<file path="src/rtl/spi_master.sv">
// SPI mode-0 master: LEAD / SHIFT / TRAIL / GAP framing around DATA_W bits, MSB first.
// done at 1+DIV*(2*DATA_W+2) cycles after accept; start is ignored while busy (no queuing).
module spi_master #(
  parameter int DATA_W = 8,
  parameter int DIV    = 2
) (
  input  logic              clk,
  input  logic              reset,
  input  logic              start,
  input  logic [DATA_W-1:0] txData,
  output logic              busy,
  output logic              done,
  output logic [DATA_W-1:0] rxData,
  output logic              sclk,
  output logic              ssel,
  output logic              mosi,
  input  logic              miso
);

  localparam int CW = (DIV > 1) ? $clog2(DIV) : 1;
  localparam int BW = $clog2(2 * DATA_W);
  localparam logic [CW-1:0] CNT_LAST  = CW'(DIV - 1);
  localparam logic [BW-1:0] HALF_LAST = BW'(2 * DATA_W - 1);
  localparam logic [BW-1:0] FALL_LAST = BW'(2 * DATA_W - 2);

  generate
    if (DIV < 2 || DIV > 255) begin : g_bad_div
      $error("spi_master: DIV must be in 2..255");
    end
    if (DATA_W < 2 || DATA_W > 32) begin : g_bad_width
      $error("spi_master: DATA_W must be in 2..32");
    end
  endgenerate

  typedef enum logic [2:0] {IDLE, LEAD, SHIFT, TRAIL, GAP} state_t;

  state_t            r_state;
  logic [CW-1:0]     r_cnt;
  logic [BW-1:0]     r_bits;
  logic [DATA_W-2:0] r_tx;
  logic [DATA_W-1:0] r_rx;
  logic [DATA_W-1:0] r_rxData;
  logic              r_sclk;
  logic              r_ssel;
  logic              r_mosi;
  logic              r_busy;
  logic              r_done;
  logic              w_cnt_end;

  assign w_cnt_end = (r_cnt == CNT_LAST);

  // r_bits counts completed sclk half-periods inside SHIFT; even index = sclk high.
  always_ff @(posedge clk) begin
    if (reset) begin
      r_state  <= IDLE;
      r_cnt    <= '0;
      r_bits   <= '0;
      r_tx     <= '0;
      r_rx     <= '0;
      r_rxData <= '0;
      r_sclk   <= 1'b0;
      r_ssel   <= 1'b1;
      r_mosi   <= 1'b0;
      r_busy   <= 1'b0;
      r_done   <= 1'b0;
    end else begin
      r_done <= 1'b0;
      case (r_state)
        IDLE: begin
          if (start) begin
            r_tx    <= txData[DATA_W-2:0];
            r_mosi  <= txData[DATA_W-1];
            r_ssel  <= 1'b0;
            r_busy  <= 1'b1;
            r_cnt   <= '0;
            r_bits  <= '0;
            r_state <= LEAD;
          end
        end
        LEAD: begin
          if (w_cnt_end) begin
            // First rising edge happens on the LEAD->SHIFT transition.
            r_cnt   <= '0;
            r_sclk  <= 1'b1;
            r_rx    <= {r_rx[DATA_W-2:0], miso};
            r_state <= SHIFT;
          end else begin
            r_cnt <= r_cnt + CW'(1);
          end
        end
        SHIFT: begin
          if (w_cnt_end) begin
            r_cnt  <= '0;
            r_bits <= r_bits + BW'(1);
            if (r_bits == HALF_LAST) begin
              r_state <= TRAIL;
            end else begin
              r_sclk <= ~r_sclk;
              if (r_sclk) begin
                if (r_bits != FALL_LAST) begin
                  r_mosi <= r_tx[DATA_W-2];
                  r_tx   <= r_tx << 1;
                end
              end else begin
                r_rx <= {r_rx[DATA_W-2:0], miso};
              end
            end
          end else begin
            r_cnt <= r_cnt + CW'(1);
          end
        end
        TRAIL: begin
          if (w_cnt_end) begin
            r_cnt    <= '0;
            r_ssel   <= 1'b1;
            r_mosi   <= 1'b0;
            r_done   <= 1'b1;
            r_rxData <= r_rx;
            r_state  <= GAP;
          end else begin
            r_cnt <= r_cnt + CW'(1);
          end
        end
        GAP: begin
          if (w_cnt_end) begin
            r_cnt   <= '0;
            r_busy  <= 1'b0;
            r_state <= IDLE;
          end else begin
            r_cnt <= r_cnt + CW'(1);
          end
        end
        default: r_state <= IDLE;
      endcase
    end
  end

  assign busy   = r_busy;
  assign done   = r_done;
  assign rxData = r_rxData;
  assign sclk   = r_sclk;
  assign ssel   = r_ssel;
  assign mosi   = r_mosi;

endmodule

</file>
<file path="config.mk">
export PLATFORM = asap7
export DESIGN_NAME = spi_master
export DESIGN_NICKNAME = d
export VERILOG_FILES = /design/src/rtl/spi_master.sv
export SDC_FILE = /design/constraint.sdc
export NUM_CORES = 1
export LEC_CHECK = 0
export BUFFER_PORTS_ARGS = -buffer_cell BUFx2_ASAP7_75t_R
export CORE_MARGIN = 1
export CORE_UTILIZATION = 50
export CORNER = BC
export CTS_CLUSTER_SIZE = 30
export DETAILED_ROUTE_END_ITERATION = 10
export PLACE_DENSITY = 0.73
export SETUP_SLACK_MARGIN = 15.0
export SLEW_MARGIN = 40
export SYNTH_ARGS = -nofsm -noshare
export SYNTH_HDL_FRONTEND = slang
export SYNTH_SLANG_ARGS = --single-unit
</file>
<file path="constraint.sdc">
# times in ps, capacitances in fF
create_clock -name clk -period 160 [get_ports clk]
set_input_delay 32 -clock clk [delete_from_list [all_inputs] [get_ports clk]]
set_output_delay 32 -clock clk [all_outputs]
set_load 1 [all_outputs]
</file>
# Yosys cells after proc, flatten, opt, wreduce, memory -nomap -nowiden
# Index checks and enable logic that the tools add are counted.
[totals]
reg_bits = 36
inputBits = 12
output_inout_bits = 13
elab_cells = 89
[op_classes]
add_sub_neg = 2
n_eq_ne = 16
muxes = 39
bitwise_logic = 2
reduce_logical = 19
[ops]
columns = ["op", "count"]
rows = [
  ["$mux W7", 5],
  ["$mux W8", 4],
  ["$ne A2 B2 Y1 const B", 10],
  ["$mux W3", 6],
  ["$pmux W8 S2", 1],
  ["$pmux W3 S5", 1],
  ["$pmux W7 S2", 1],
  ["$mux W1", 13],
  ["$reduce_and A6 Y1", 2],
  ["$reduce_bool A2 Y1", 5],
  ["$reduce_and A3 Y1", 3],
  ["$mux W4", 2],
  ["$pmux W1 S2", 4],
  ["$pmux W4 S2", 1],
  ["$reduce_and A7 Y1", 1],
  ["$eq A3 B2 Y1 const B", 2],
  ["$reduce_and A5 Y1", 1],
  ["$add A4 B1 Y4 const B", 1],
  ["$eq A4 B4 Y1 const B", 1],
  ["$ne A4 B4 Y1 const B", 1],
  ["$reduce_and A2 Y1", 2],
  ["$reduce_and A4 Y1", 1],
  ["$reduce_or A4 Y1", 1],
  ["$eq A3 B1 Y1 const B", 1],
  ["other kinds (7)", 8],
]

# Depth between registers and ports, before layout
[logic_depth]
ltp_word = 6
mapped_depth = 6
ltp_nobuf = 4

# Worst setup path after synthesis
# No wires, ideal clock.
[synth_path]
kind = "register to register"
start = "register r_state[2]"
end = "register r_rxData[0] (netlist: rxData[0])"
setup_time_ps = 15.2
arrival_ps = 148.3
t_required_ps = 144.8
path_slack_ps = -3.5
stages_incl_launch_ff = 6
n_path_buf = 3
synth_period_minus_slack_ps = 163.5
cell_sequence = "DFFHQNx1 > BUFx2 > AND3x1 > BUFx3 > BUFx3 > OA211x2"
[synth_via]
elab_chain_cells = 2
[synth_rtl]
columns = ["item", "line_no", "source"]
rows = [
  ["start: declaration", "37", "state_t r_state;"],
  ["start signal: assignment", "55", "r_state <= IDLE;"],
  ["start signal: assignment", "77", "r_state <= LEAD;"],
  ["start signal: assignment", "86", "r_state <= SHIFT;"],
  ["$eq A3 B2 Y1", "68", "case (r_state)"],
  ["$reduce_and A2 Y1 (no source line)", "--", ""],
  ["end signal: assignment", "118", "r_rxData <= r_rx;"],
  ["end: declaration", "42", "logic [DATA_W-1:0] r_rxData;"],
]
# No other way between the ends.
# A chain may end at the register's enable or synchronous reset.

# Worst setup path after layout
[layout_path]
start = "register r_bits[2]"
end = "register r_tx[3]"
[layout_via]
elab_chain_cells = 3
word_cells_on_any_way = 5
cone_classes = "eq/ne (4); reduce/logical (1)"
[layout_rtl]
columns = ["item", "line_no", "source"]
rows = [
  ["start: declaration", "39", "logic [BW-1:0] r_bits;"],
  ["start signal: assignment", "94", "r_bits <= r_bits + BW'(1);"],
  ["$ne A4 B4 Y1 / $eq A4 B4 Y1 (equally long branches)", "100, 95", ""],
  ["$ne A2 B2 Y1 (no source line)", "--", ""],
  ["$reduce_and A6 Y1 (no source line) (*)", "--", ""],
  ["end signal: assignment", "71", "r_tx <= txData[DATA_W-2:0];"],
  ["end signal: assignment", "102", "r_tx <= r_tx << 1;"],
  ["end: declaration", "40", "logic [DATA_W-2:0] r_tx;"],
]
# Mark *: on every way between the ends. The rest lies on a longest branch, timed or not.

==> out/results.ini <==
[power_and_ir_drop]
swShare_pct=28.3
power_density_nw_per_um2=24200
power_frac_seq_pct=47.1
p_total_mw=0.839
combPwrFrac_pct=22.2
clkPwrFrac_pct=30.7
peakVddDrop_mv=5.88
switchingPower_mw=0.238
cellLeakagePower_nw=24.4
p_int_mw=0.601

[cts]
cts_tree=built
clk_transition_reported_paths_ps=27
cts_buffers=5
clock_path_buffers=2
cts_num_sinks=36
htreeDepth=2
insertion_delay_ps=40
cts_root_buf=BUFx2

[final_layout]
drive_gt1_share_pct=47.8
final_area_um2=34.7
area.growth.synth_to_final_pct=30.3
nets=262
n_antenna_cell=0
post-route-util_pct=68.3

[global_routing]
overflow=0
grt_max_degree=18
grt_usage_pct=7.15
grt_pass1_wl_um=806
grt_pass1_vias=1795

[synth]
synth_ff_type=DFFHQNx1
synthCells=193
yosysMostFrequentCell=DFFHQNx1
yosysUniqueCellTypes=30
ys_ff_latch=36
synthTopCellsByCount=36 x DFFHQNx1, 21 x INVx1, 16 x AND3x1
synth-async-reset-ratio_pct=0
yosysTopAreaCell=DFFHQNx1
syn_area_per_cell_um2=0.138
syn_nets=205
yosysSeqAreaShare_pct=39.4
synth.area.top_cells=DFFHQNx1 39%, AOI211x1 9.2%, AND3x1 5.3%
synth.cell_area_um2=26.7
ys_warn_count=1
synth_top_area_share_pct=39.4

[detailed_routing]
routed-wl-m3_um=259
wl_per_cell_um=1.68
antenna_left=0
drt-m2-wl_um=205
drt-pass1-iter-count=2
drc=0
top_layer_used=M5
routed_wl_um=509
post_drt_via_cell_ratio=6.29
routed-via-count=1906
m4_length_um=31
first_iter_violations=21

[setup_path]
rr_startpoint=r_bits[2]
crit_path_end_kind=flip-flop
crit_fanout=8
arrival_ps=190
ff2ff_setup_slack_ps=-2
required_ps=188
r2r_end=r_tx[3]
start_kind=flip-flop
reg2reg_depth=5
setup.worst_path.class=flip-flop to flip-flop

[floorplan]
pin_count=25
dieArea_um2=86.5
fp.dieH_um=9.30
dieWidth_um=9.30
initial_core_util_pct=52.5
coreArea_um2=50.8
core.rowCount=26

[min_path]
hold_depth=4
whs_endpoint=r_tx[0]
holdCritPathClass=primary input to flip-flop
worstHoldStart=txData[0]

[status]
violations=setup timing
status=finished, violations left

[timing]
finalCriticalPeriod_ps=162
fin_worst_hold_slack_ps=14.1
hold_viol=0
setup_slack_ps=-1.93
clock.fmax_mhz=6180
clock_skew_ps=3.96
rsz0062_at_grt=yes
worstMarginPinSlew_ps=90.9
final-max-slew-violation-count=0
setup_tns_ps=-8.89
fin_crit_sh_pct=101
setup_viol=9
slew_headroom_pct=71.6

[placement]
gp_congestion=0.510
hpwl_um=347
portBuffers=24
dpl_cell_area_um2=31.2

[flow_run]
cap_violations=0

-- layout make-up --
| type | instances | area [um2] |
|---|---|---|
| clock buffer | 7 | 0.831 |
| clock inverter | 1 | 0.102 |
| fill | 241 | 16.1 |
| inverter | 21 | 0.948 |
| multi-input combinational | 124 | 14.9 |
| sequential | 36 | 10.5 |
| tap | 52 | 1.52 |
| timing repair buffer | 62 | 5.90 |
-- power groups by stage --
stage	registers, mW	clock network [mW]	logic [mW]
2_1_floorplan	0.401	0	0.136
3_3_place_gp	0.406	0	0.166
3_5_place_dp	0.407	0	0.169
4_1_cts	0.395	0.261	0.179
5_1_grt	0.397	0.271	0.193
6_report	0.395	0.257	0.186
-- cells by family (layout without fill, tap and decap cells) --
logic type | Yosys count | after routing | synth area share (%)
AO/OA/AOI/OAI | 52 | 53 | 25.9
XOR/XNOR | 4 | 4 | 2.46
AND/OR/NAND/NOR | 67 | 67 | 23.6
flip-flops | 36 | 36 | 39.4
buffers and inverters | 34 | 91 | 8.59
-- worst max path at each step --
stage | startpoint | endpoint | slack, ps
global route | r_state[0] | r_bits[3] | -5
finish | r_bits[2] | r_tx[3] | -2
detailed placement | r_state[0] | r_rx[5] | -6
CTS | r_state[1] | r_tx[2] | -0.2
floorplan | r_bits[2] | r_rx[0] | 3
global placement | r_state[0] | r_rx[1] | -4
-- state kept, by name, indices dropped and copies added (netlist names), 3 cells and up --
name     cells
r_tx         7
r_rx         8
r_state      3
r_bits       4
rxData       8
-- worst max-delay path, stage by stage, from the launching register on --
cell and delay, ps:
DFFHQNx1 45, BUFx3 17, OR3x4 32, AO21x2 28, AND4x1 17, AOI211x1 10
-- per-layer routing --
layer,GRT usage (%),vias to the layer above
M4,2.53,18
M5,1.86,0
M3,14.9,79
M2,15.3,1019
M1,-,790
M6,0,0
M7,0,-
-- per-stage QoR --
stage	cells	setup slack (ps)
global placement	281	-3.71
global route	303	-5.03
floorplan	193	3.44
detailed placement	281	-6.36
CTS	295	-0.205
finish	303	-1.93
-- timing repair --
action,in CTS,in global routing
pin swaps,10,22
setup endpoints to repair,36,36
cloned,2,2
resized for setup,22,6
hold buffers,0,0
setup buffers,4,6
-- layout by cell type (no fill, tap or decap), drive strengths merged, types with 6 or more instances in the layout --
master and count:
BUF 69, DFFHQN 36, AND4 7, INV 22, NAND2 16, AOI211 14, OAI21 10, AND3 16
OR3 11, OA211 11, NOR2 6
(Power assumes the default switching activity.)
